`src/rtl/dmem_pkg.sv`:
```
// Shared types for the MEM-stage data-memory access controller.
package dmem_pkg;

  // Access sequencer states.
  typedef enum logic [1:0] {
    IDLE = 2'b00,
    WAIT = 2'b01,
    DONE = 2'b10
  } dmem_state_e;

  // Exception codes reported on exc_code.
  typedef enum logic [1:0] {
    EXC_NONE     = 2'b00,
    EXC_MISALIGN = 2'b01,
    EXC_TIMEOUT  = 2'b10
  } dmem_exc_e;

  localparam int unsigned DMEM_TIMEOUT_DEFAULT = 32'd15;
  localparam int unsigned DMEM_CNT_W_DEFAULT   = 32'd8;

  // A word access is legal only on a 4-byte boundary.
  function automatic logic is_word_aligned(input logic [31:0] addr);
    return (addr[1:0] == 2'b00);
  endfunction

endpackage

```
`src/rtl/dmem_timeout_cnt.sv`:
```
// Clearable, saturating wait counter with a terminal-count flag.
module dmem_timeout_cnt
  import dmem_pkg::*;
#(
  parameter int unsigned CNT_W          = DMEM_CNT_W_DEFAULT,
  parameter int unsigned TIMEOUT_CYCLES = DMEM_TIMEOUT_DEFAULT
) (
  input  logic clk,
  input  logic clrn,
  input  logic clr_i,
  input  logic inc_i,
  output logic tc_o
);

  localparam logic [CNT_W-1:0] TC_VAL  = CNT_W'(TIMEOUT_CYCLES - 32'd1);
  localparam logic [CNT_W-1:0] CNT_MAX = {CNT_W{1'b1}};
  localparam logic [CNT_W-1:0] CNT_ONE = CNT_W'(32'd1);

  logic [CNT_W-1:0] cnt_q;
  logic [CNT_W-1:0] cnt_d;

  // Next count: clear wins, increments stop at the all-ones value.
  always_comb begin
    cnt_d = cnt_q;
    if (clr_i) begin
      cnt_d = '0;
    end else if (inc_i && (cnt_q != CNT_MAX)) begin
      cnt_d = cnt_q + CNT_ONE;
    end else begin
      cnt_d = cnt_q;
    end
  end

  // Count register with asynchronous reset.
  always_ff @(posedge clk or negedge clrn) begin
    if (!clrn) begin
      cnt_q <= '0;
    end else begin
      cnt_q <= cnt_d;
    end
  end

  assign tc_o = (cnt_q == TC_VAL);

endmodule

```
`src/rtl/dmem_access_ctrl.sv`:
```
// Sequences MEM-stage loads/stores over a req/ack data-memory interface,
// stalling the pipeline and raising misalign/timeout exceptions.
module dmem_access_ctrl
  import dmem_pkg::*;
#(
  parameter int unsigned TIMEOUT_CYCLES = DMEM_TIMEOUT_DEFAULT,
  parameter int unsigned CNT_W          = DMEM_CNT_W_DEFAULT
) (
  input  logic        clk,
  input  logic        clrn,
  input  logic        mwmem,
  input  logic        mm2reg,
  input  logic [31:0] malu,
  input  logic [31:0] di,
  output logic        mem_req,
  output logic        mem_we,
  output logic [31:0] mem_addr,
  output logic [31:0] mem_wdata,
  input  logic        mem_ack,
  input  logic [31:0] mem_rdata,
  output logic        stall,
  output logic        wb_bubble,
  output logic [31:0] mdo,
  output logic        exc_valid,
  output logic [1:0]  exc_code
);

  dmem_state_e state_q;
  logic        req_q;
  logic        we_q;
  logic [31:0] addr_q;
  logic [31:0] wdata_q;
  logic [31:0] mdo_q;
  logic        timeout_q;

  logic        access_s;
  logic        aligned_s;
  logic        start_s;
  logic        cnt_inc_s;
  logic        tc_s;
  logic        stall_s;
  logic        bubble_s;
  logic        exc_valid_s;
  logic [1:0]  exc_code_s;

  assign access_s  = mwmem | mm2reg;
  assign aligned_s = is_word_aligned(malu);
  assign start_s   = (state_q == IDLE) && access_s && aligned_s;
  // Only count cycles that neither complete nor already hit the limit.
  assign cnt_inc_s = (state_q == WAIT) && !mem_ack && !tc_s;

  dmem_timeout_cnt #(
    .CNT_W          (CNT_W),
    .TIMEOUT_CYCLES (TIMEOUT_CYCLES)
  ) u_timeout_cnt (
    .clk   (clk),
    .clrn  (clrn),
    .clr_i (start_s),
    .inc_i (cnt_inc_s),
    .tc_o  (tc_s)
  );

  // Pipeline control and exception outputs decoded from the current state.
  always_comb begin
    stall_s     = 1'b0;
    bubble_s    = 1'b0;
    exc_valid_s = 1'b0;
    exc_code_s  = EXC_NONE;
    case (state_q)
      IDLE: begin
        if (access_s) begin
          if (aligned_s) begin
            stall_s  = 1'b1;
            bubble_s = 1'b1;
          end else begin
            bubble_s    = 1'b1;
            exc_valid_s = 1'b1;
            exc_code_s  = EXC_MISALIGN;
          end
        end else begin
          stall_s = 1'b0;
        end
      end
      WAIT: begin
        stall_s  = 1'b1;
        bubble_s = 1'b1;
      end
      DONE: begin
        // Pipeline advances here; a timed-out instruction must not write back.
        bubble_s = timeout_q;
        if (timeout_q) begin
          exc_valid_s = 1'b1;
          exc_code_s  = EXC_TIMEOUT;
        end else begin
          exc_valid_s = 1'b0;
        end
      end
      default: begin
        stall_s = 1'b0;
      end
    endcase
  end

  // Access FSM and its registered memory-side outputs.
  always_ff @(posedge clk or negedge clrn) begin
    if (!clrn) begin
      state_q   <= IDLE;
      req_q     <= 1'b0;
      we_q      <= 1'b0;
      addr_q    <= 32'h0000_0000;
      wdata_q   <= 32'h0000_0000;
      mdo_q     <= 32'h0000_0000;
      timeout_q <= 1'b0;
    end else begin
      case (state_q)
        IDLE: begin
          timeout_q <= 1'b0;
          if (start_s) begin
            addr_q  <= malu;
            wdata_q <= di;
            // Store takes priority when both request lines are set.
            we_q    <= mwmem;
            req_q   <= 1'b1;
            state_q <= WAIT;
          end
        end
        WAIT: begin
          if (mem_ack) begin
            if (!we_q) begin
              mdo_q <= mem_rdata;
            end
            req_q     <= 1'b0;
            timeout_q <= 1'b0;
            state_q   <= DONE;
          end else if (tc_s) begin
            if (!we_q) begin
              mdo_q <= 32'h0000_0000;
            end
            req_q     <= 1'b0;
            timeout_q <= 1'b1;
            state_q   <= DONE;
          end
        end
        DONE: begin
          // The instruction still presented here has completed; never re-issue.
          timeout_q <= 1'b0;
          state_q   <= IDLE;
        end
        default: begin
          req_q     <= 1'b0;
          timeout_q <= 1'b0;
          state_q   <= IDLE;
        end
      endcase
    end
  end

  assign mem_req   = req_q;
  assign mem_we    = we_q & req_q;
  assign mem_addr  = addr_q;
  assign mem_wdata = wdata_q;
  assign mdo       = mdo_q;
  assign stall     = stall_s;
  assign wb_bubble = bubble_s;
  assign exc_valid = exc_valid_s;
  assign exc_code  = exc_code_s;

endmodule

```
`config.mk`:
```
export PLATFORM = asap7
export DESIGN_NAME = dmem_access_ctrl
export DESIGN_NICKNAME = d
export VERILOG_FILES = /design/src/rtl/dmem_pkg.sv /design/src/rtl/dmem_timeout_cnt.sv /design/src/rtl/dmem_access_ctrl.sv
export SDC_FILE = /design/constraint.sdc
export NUM_CORES = 1
export LEC_CHECK = 0
export BUFFER_PORTS_ARGS = -buffer_cell BUFx2_ASAP7_75t_R
export CORE_ASPECT_RATIO = 1.1
export CORE_UTILIZATION = 30
export CORNER = TC
export DETAILED_ROUTE_END_ITERATION = 12
export GPL_ROUTABILITY_DRIVEN = 0
export HOLD_SLACK_MARGIN = 15.0
export PLACE_DENSITY = 0.53
export SYNTH_ARGS = -nofsm -noshare
export SYNTH_HDL_FRONTEND = slang
export SYNTH_SLANG_ARGS = --single-unit
```
`constraint.sdc`:
```
# times in ps, capacitances in fF
create_clock -name clk -period 575 [get_ports clk]
set_input_delay 28.75 -clock clk [delete_from_list [all_inputs] [get_ports clk]]
set_output_delay 28.75 -clock clk [all_outputs]
set_load 2 [all_outputs]
```
==> results of run 1 <==
## flip-flops by register name, indices dropped and copies added (netlist names)
register	flops
mem_wdata	32
timeout_q	1
u_timeout_cnt.cnt_q	8
we_q	1
mem_addr	32
mdo	32
state_q	2
mem_req	1
## synthesized netlist by cell type
library cell  instances  share of area [%]
OR2x2                 4               0.51
OA211x2               2               0.34
AO22x2               30                6.3
AOI22x1               1               0.21
AND3x2                1               0.15
DFFASRHQNx1         109                 60
NOR3x2                1               0.42
AND2x2               65                8.2
XNOR2x2               1               0.23
NOR2x1                6               0.76
NAND2x1               3               0.38
OR3x1                 6               0.76
INVx1               103                6.5
AND3x1                6               0.76
BUFx3                 2               0.25
AO21x1               64                8.1
BUFx2                16                1.7
XOR2x1                1               0.25
OR4x1                 1               0.15
NAND2x2               1               0.21
OR3x2                 1               0.15
OAI21x1               3               0.51
NOR3x1                1               0.23
OA21x2                3               0.44
AO22x1                2               0.38
OR5x2                 2               0.38
AND2x4                2               0.42
AND5x2                1               0.42
INVx2                 1              0.084
BUFx6f                4               0.84
TIEHIx1               1              0.063
## path summary, 6_finish.rpt
kind | start | to | slack (ps) | depth (start not counted)
worst max register to register | state_q[0] | mem_wdata[1] | 231 | 5
worst min-delay path | clrn | mdo[7] | 10 | 4
min in group clk | di[7] | mem_wdata[7] | 25 | 5
worst max-delay path | state_q[0] | stall | 185 | 5
worst min register to register | mem_addr[1] | mem_addr[1] | 59 | 1
max in group asynchronous | clrn | mem_wdata[28] | 479 | 4
## worst max-delay path, delay by kind of cell (launching register included)
kind                   cells  cell delay (ps)
DFF                        1               73
and+or+nand+nor            2              130
AOI/OAI and AO/OA          1               50
buffers and inverters      2               38
## power by group
| group | switching (mW) | leakage (nW) | internal, mW |
|---|---|---|---|
| Clock | 0.0780 | 2.23 | 0.0470 |
| Combinational | 0.162 | 55.9 | 0.182 |
| Sequential | 0.0242 | 18.1 | 0.290 |
## layout make-up
cell class | instances | area (um^2) | area share [%]
flip-flops and latches | 109 | 41.3 | 37.9
tie cells | 109 | 4.77 | 4.37
repair buffers | 434 | 31.7 | 29.1
well taps | 116 | 3.38 | 3.10
clock inverters | 5 | 0.714 | 0.655
multi-input cells | 208 | 21.2 | 19.5
inverters | 104 | 4.56 | 4.19
clock buffers | 11 | 1.30 | 1.19
## routing by layer
layer / track usage [%] / vias up
M7: 0 / -
M6: 0 / 0
M5: 3.16 / 0
M4: 2.40 / 111
M3: 14.4 / 319
M2: 14.1 / 3157
M1: - / 2327
## through the flow
stage          hold WS (ps)  instance area [um^2]  util [%]
2_1_floorplan          7.59                  73.8         -
3_3_place_gp           50.9                  90.3      40.0
3_5_place_dp           52.2                  90.3      40.0
4_1_cts               -10.5                   105      46.5
5_1_grt                17.0                   109      48.3
6_report               10.2                   109      48.3
## kinds of logic after synthesis
group | count (synthesis) | synth area share (%)
buffers and inverters | 126 | 9.39
flip-flops | 109 | 59.8
AO/OA/AOI/OAI | 105 | 16.3
AND/OR/NAND/NOR | 101 | 13.9
XOR/XNOR | 2 | 0.485
other | 1 | 0.0633
==> impl_results.md, run 1 <==
* Die Y at 17.9 um
* Crit end category: output pin
* Drt wl/cell at 1.55 um
* Mapped Area at 69.1 um^2
* Post-synthesis sequential area ratio at 59.8%
* CP peak stage delay at 75 ps
* H-tree levels at 3
* Die Wd at 16.5 um
* Post-layout worst setup margin at 185 ps
* Drt first pass iters at 4
* Crit path cell chain: OA211x2 > INVx2 > NOR3x2 > OR2x2 > BUFx2
* WP data required at 546 ps
* P&R area growth vs syn at 57.8%
* CP Launch Type: register
* Hold Path Class: in -> async
* RSZ-0062 raised after global routing: false
* Std cell rows at 58
* Final Skew at 4.71 ps
* Post-CTS Resized at 0
* Postcts setup bufs at 0
* Count of mapped cells out of synthesis at 444
* Root buf cell: BUFx4
* Pin count of the biggest net entering global routing at 72
* Power per cell area at 7180 nW/um^2
* Most common cell after layout, fill and taps aside: BUFx2
* Wl on M2 at 633 um
* Status: complete, no violations
* Top sig layer: M5
* GRT overflow at 0
* Fin nets at 1076
* Worst EP arrival at 361 ps
* Min Tclk post-route at 390 ps
* CP Max Fanout at 68
* Total number of vias at 5914
* Fin cells at 1096
* Maximum VDD drop at 1.97 mV
* Placement Setup Slack at 245 ps
* Worst rel slew slack at 14.6%
* Distinct cells, synth at 31
* Critical path class: reg -> out
* Via density at 5.40
* Initial Util at 30.6%
* Slew Viols, Final at 0
* I/O Pins at 204
* Diode count at 0
* Setup_tns at 0 ps
* Tot GR Track Use at 6.94%
* # hold bufs at CTS at 174
* Clock latency on the worst-skew pair at 67 ps
* Reg clk slew, reported paths at 32 ps
* Total Die Area at 295 um^2
* Pleak at 76.2 nW
* Fmax at 2.57 GHz
* Clk sinks at 109
* CTS tree: done
* Final Hold Vio Count at 0
* DRT antenna net count at 0
* #FFs+latches synth at 109
* Tcrit/Tclk final at 67.7%
* Fill cells at 1199
* PortBufs at 203
* Final wirelength at 1700 um
* Longest Clk Path Bufs at 2
* DRC Markers at 0
* M3 routed WL at 813 um
* Most frequent cells in the layout: 431 x BUFx2, 109 x DFFASRHQNx1, 109 x TIEHIx1
* DRT iter0 DRCs at 85
* First-pass GRT wire length at 2680 um
* DP Cell Count at 851
* Worst slew pin tran at 273 ps
* Synthesis Warnings at 1
* Layout cell share with drive strength beyond 1 at 57.7%
* HPWL after DPL at 1140 um
* Tot Pwr at 783 uW
* Avg Cell Area, Syn at 0.156 um^2
* Vias in the first global route at 5931
* Final setup vio count at 0
* Number of max-cap violations at 0
* M4 wire length at 151 um
* CTS Buf Count at 9
* CP max stage cell: NOR3x2
* Core area at 226 um^2
No activity file was read; power rests on OpenSTA's default activity.
==> run 2, diff against run 1 <==
- ABC_AREA: default -> 1
- PLACE_DENSITY: 0.53 -> 0.54
- clock period: 575 -> 340 ps (I/O delays scaled with it)
==> impl_results.md, run 2 <==
* Status: complete, no violations
* Root buf cell: BUFx4
* Area after DPL at 98.1 um^2
* Setup_tns at 0 ps
* Post-route design area at 126 um^2
* Tot GR Track Use at 7.02%
* Via density at 5.27
* Crit end category: register
* Area contributors post-synth: DFFASRHQNx1 54%, NOR2x1 9.4%, INVx1 8.3%
* Longest Clk Path Bufs at 2
* Slew Viols, Final at 0
* Worst rel slew slack at 54.8%
* DRC Markers at 0
* I/O Pins at 204
* Pin count of the biggest net entering global routing at 73
* Distinct cells, synth at 25
* Final Hold Vio Count at 0
* Initial Util at 30.5%
* Clock latency on the worst-skew pair at 72 ps
* DRT antenna net count at 0
* M4 wire length at 158 um
* Most frequent cells in the layout: 559 x BUFx2, 145 x INVx1, 109 x DFFASRHQNx1, 109 x TIEHIx1, 82 x NOR2x1
* CP Max Fanout at 72
* RSZ-0062 raised after global routing: false
* Std cell rows at 61
* Final wirelength at 2020 um
* DRT iter0 DRCs at 106
* Worst slew pin tran at 145 ps
* Vias in the first global route at 6169
* Layout cell share with drive strength beyond 1 at 49.9%
* CTS tree: done
* Async S/R FF share, synth at 100%
* Pleak at 88.2 nW
* Total number of vias at 7062
* Fin nets at 1315
* Power per cell area at 12000 nW/um^2
* P&R area growth vs syn at 65.7%
* M3 routed WL at 1030 um
* Clk sinks at 109
* Synthesis Warnings at 1
* Fmax at 3.23 GHz
* Top-count cell post-synth: INVx1
* Drt first pass iters at 4
* R2r endpoint: mem_wdata[29]
* Die Wd at 17.2 um
* PortBufs at 203
* Min Tclk post-route at 310 ps
* Final setup vio count at 0
* Drt wl/cell at 1.50 um
* Count of mapped cells out of synthesis at 548
* Critical path class: reg -> reg
* Final Skew at 8.37 ps
* First-pass GRT wire length at 2950 um
* Yosys top cell by area: DFFASRHQNx1
* Post-synth top flop: DFFASRHQNx1
* #FFs+latches synth at 109
* Number of max-cap violations at 0
* WHS at 17.6 ps
* GRT overflow at 0
* Reg clk slew, reported paths at 39 ps
* CP Launch Type: register
* Most common cell after layout, fill and taps aside: BUFx2
* CTS Buf Count at 9
* H-tree levels at 3
* Postcts setup bufs at 0
* Reg-to-Reg Start: state_q[0]
* Synth top area share at 54.1%
* Hold Crit Depth at 7
* Min-Delay Endpoint: mdo[28]
* Maximum VDD drop at 4.38 mV
* Min-delay src: mem_rdata[28]
* Avg Cell Area, Syn at 0.139 um^2
* Diode count at 0
* Top sig layer: M5
* R2r worst-path depth at 7
* Tcrit/Tclk final at 91.1%
* Hold Path Class: in -> reg
* R2R Setup Slk at 30 ps
* Worst EP arrival at 362 ps
* WP data required at 393 ps
* HPWL after DPL at 1300 um
* Post-synthesis sequential area ratio at 54.1%
* Die Y at 18.7 um
* Core area at 250 um^2
* Total Die Area at 322 um^2
* Leading cell types by count after synthesis: 145 x INVx1, 109 x DFFASRHQNx1, 82 x NOR2x1
* Mapped Area at 76.3 um^2
* Wl on M2 at 715 um
[run 2: cell count changes after synthesis, moves of 4 or more]
cell / before / now
AND2x2: 65 / 3
AO22x2: 30 / 0
AOI21x1: 0 / 5
INVx1: 103 / 145
NAND2x1: 3 / 18
NOR2x1: 6 / 82
OAI21x1: 3 / 40
OR2x2: 4 / 0
OR3x1: 6 / 1
OR4x1: 1 / 32
XOR2x2: 0 / 4
[run 2: what timing repair did]
item	in CTS	in global routing
gates resized for setup	0	0
hold endpoints to repair	204	97
hold buffers	200	157
[run 2: stage by stage]
step	cells	power [mW]	util [%]	setup slack [ps]
final	1341	1.51	50.6	30.4
after floorplan	656	0.982	-	85.5
after CTS	1184	1.49	46.0	25.2
after global placement	968	1.18	39.3	61.4
after detailed placement	968	1.19	39.3	58.0
after global routing	1341	1.58	50.6	13.2
[run 2: report_power, final]
group          switching (mW)  internal [mW]
Sequential              0.105          0.505
Combinational           0.331          0.366
Clock                   0.145         0.0632
Total                   0.581          0.934
[run 2: logic make-up after synthesis]
logic type | after synthesis | share of synthesized area [%]
buffers and inverters | 177 | 12.6
xor gates and xnor gates | 4 | 0.840
and+or+nand+nor | 145 | 17.7
other | 1 | 0.0573
DFF | 109 | 54.1
AOI/OAI and AO/OA | 112 | 14.7
[run 2: per-layer routing]
layer | vias to the layer above | global-route usage (%)
M7 | - | 0
M6 | 0 | 0
M5 | 0 | 2.76
M4 | 128 | 2.20
M3 | 379 | 14.6
M2 | 3681 | 14.8
M1 | 2874 | -
[run 2: final cells by class]
| type | count | area, um^2 |
|---|---|---|
| clock buffers | 9 | 0.919 |
| clock inverters | 7 | 1.41 |
| fillers | 1296 | 123 |
| inverters | 148 | 6.55 |
| multi-input cells | 261 | 25.3 |
| flip-flops and latches | 109 | 41.3 |
| well taps | 122 | 3.56 |
| tie cells | 109 | 4.77 |
| repair buffers | 576 | 42.6 |
[run 2: critical path, stage by stage (launching register included)]
cell and delay, ps:
DFFASRHQNx1 76, AND2x2 31, OAI21x1 15, NOR2x2 27, BUFx10 39, NOR2x1 23
AO21x1 21, BUFx2 19
[run 2: worst max path at each step]
stage	start	to	slack (ps)	depth (start not counted)
after global placement	state_q[0]	mdo[7]	61	6
after CTS	state_q[0]	stall	25	6
final	state_q[0]	mem_wdata[29]	30	7
after detailed placement	state_q[0]	mdo[7]	58	6
after floorplan	u_timeout_cnt.cnt_q[1]	u_timeout_cnt.cnt_q[2]	85	6
after global routing	state_q[0]	stall	13	6
==> run 3, diff against run 2 <==
- MAX_ROUTING_LAYER: default -> M5
==> impl_results.md, run 3 (synthesized netlist as in run 2, its figures left out) <==
* Std cell rows at 61
* CP Max Fanout at 28
* Fill cells at 1330
* Clock latency on the worst-skew pair at 67 ps
* Drt wl/cell at 1.52 um
* Total number of vias at 7032
* Die Y at 18.7 um
* Hold Crit Depth at 5
* Tcrit/Tclk final at 94.4%
* Critical path buffers and inverters at 4
* GRT overflow at 0
* Final wirelength at 2030 um
* Critical path class: reg -> out
* Fin nets at 1306
* Slew Viols, Final at 0
* Most common cell after layout, fill and taps aside: BUFx2
* Min Tclk post-route at 321 ps
* Final setup vio count at 0
* HPWL after DPL at 1310 um
* First-pass GRT wire length at 3000 um
* Maximum VDD drop at 4.05 mV
* Total Die Area at 322 um^2
* Number of max-cap violations at 0
* Drt first pass iters at 4
* Root buf cell: BUFx4
* Tot GR Track Use at 9.32%
* WP depth at 6
* Tot Pwr at 1.51 mW
* Initial Util at 30.5%
* H-tree levels at 3
* Status: complete, no violations
* Postcts setup bufs at 0
* Via density at 5.28
* I/O Pins at 204
* Worst EP arrival at 304 ps
* Layout cell share with drive strength beyond 1 at 49.5%
* Longest Clk Path Bufs at 2
* CTS Buf Count at 9
* CP max stage cell: DFFASRHQNx1
* CP peak stage delay at 71 ps
* Die Wd at 17.2 um
* Placement Setup Slack at 64.8 ps
* Fmax at 3.11 GHz
* Crit path cell chain: INVx1 > NOR2x1 > INVx1 > BUFx6f > NAND2x1 > BUFx2
* CTS tree: done
* Worst slew pin tran at 208 ps
* Crit-path leading delay family: buffers and inverters
* P&R area growth vs syn at 64.3%
* Hold Path Class: in -> reg
* Crit end category: output pin
* Most frequent cells in the layout: 557 x BUFx2, 145 x INVx1, 109 x DFFASRHQNx1, 109 x TIEHIx1, 82 x NOR2x1
* Post-layout worst setup margin at 18.9 ps
* Vias in the first global route at 6303
* Reg clk slew, reported paths at 31 ps
* Top cell by count, worst path: INVx1
* Worst rel slew slack at 35.0%
* Final Skew at 5.11 ps
* CP Launch Type: register
* Power per cell area at 12100 nW/um^2
* R2r worst-path depth at 7
* Final Hold Vio Count at 0
* DRC Markers at 0
* Core area at 250 um^2
* Pleak at 87.3 nW
* WP data required at 323 ps
* DRT iter0 DRCs at 170
* DRT antenna net count at 0
* Clk sinks at 109
* Diode count at 0
* R2R Setup Slk at 50 ps
* PortBufs at 203
* Pin count of the biggest net entering global routing at 65
## run 3: changes by cell type in the layout (fill, tap and decap cells not counted)
cell          previous run  this run
INVx5                    0         1
CKINVDCx5p33             2         1
BUFx2                  559       557
BUFx10                   2         3
INVx8                    1         0
BUFx6f                   2         5
BUFx3                   13         6
INVx3                    1         0
INVx6                    1         0
CKINVDCx6p67             1         0
## run 3: metrics by stage
| stage | instance area, um^2 | setup TNS [ps] | hold slack [ps] | util (%) | std cells |
|---|---|---|---|---|---|
| 2_1_floorplan | 81.1 | 0 | -4.16 | - | 656 |
| 3_3_place_gp | 97.7 | 0 | 41.6 | 39.1 | 963 |
| 3_5_place_dp | 97.7 | 0 | 41.8 | 39.1 | 963 |
| 4_1_cts | 114 | 0 | -29.4 | 45.6 | 1176 |
| 5_1_grt | 125 | -0.404 | 15.1 | 50.2 | 1332 |
| 6_report | 125 | 0 | 17.6 | 50.2 | 1332 |
## run 3: area by class of cell
type | count | area, um^2 | area share [%]
Clock buffer | 13 | 1.47 | 1.17
Tie cell | 109 | 4.77 | 3.80
Multi-Input combinational cell | 261 | 25.3 | 20.2
Inverter | 148 | 6.55 | 5.22
Tap cell | 122 | 3.56 | 2.84
Clock inverter | 3 | 0.510 | 0.407
Timing Repair Buffer | 567 | 41.9 | 33.4
Sequential cell | 109 | 41.3 | 32.9
## run 3: power by group
group,leakage (nW),total [mW],internal (mW),switching (mW)
Sequential,17.9,0.611,0.505,0.106
Clock,2.20,0.212,0.0840,0.128
Combinational,67.2,0.690,0.362,0.327
## run 3: worst paths after layout
kind / from / to
max: state_q[1] / stall
min: di[18] / mem_wdata[18]
max reg2reg: state_q[0] / mem_wdata[30]
min reg2reg: mdo[0] / mdo[0]
max in group asynchronous: clrn / mdo[31]
min in group asynchronous: clrn / mdo[9]
## run 3: timing repair
item                      in CTS  in global routing
hold buffers                 197                156
hold endpoints to repair     145                 98
resized for setup              0                  0
## run 3: worst reg2reg max path: stages (launching register included)
cell,delay [ps]
DFFASRHQNx1,76
AND2x2,31
OAI21x1,15
NOR2x2,29
BUFx10,48
NOR2x1,38
AO21x1,20
BUFx2,19
## run 3: per-layer routing
layer | global-route usage, % | wire, um
M4 | 1.69 | 131
M5 | 3.09 | 136
M6 | - | 0
M7 | - | 0
M2 | 15.6 | 749
M3 | 14.6 | 1010
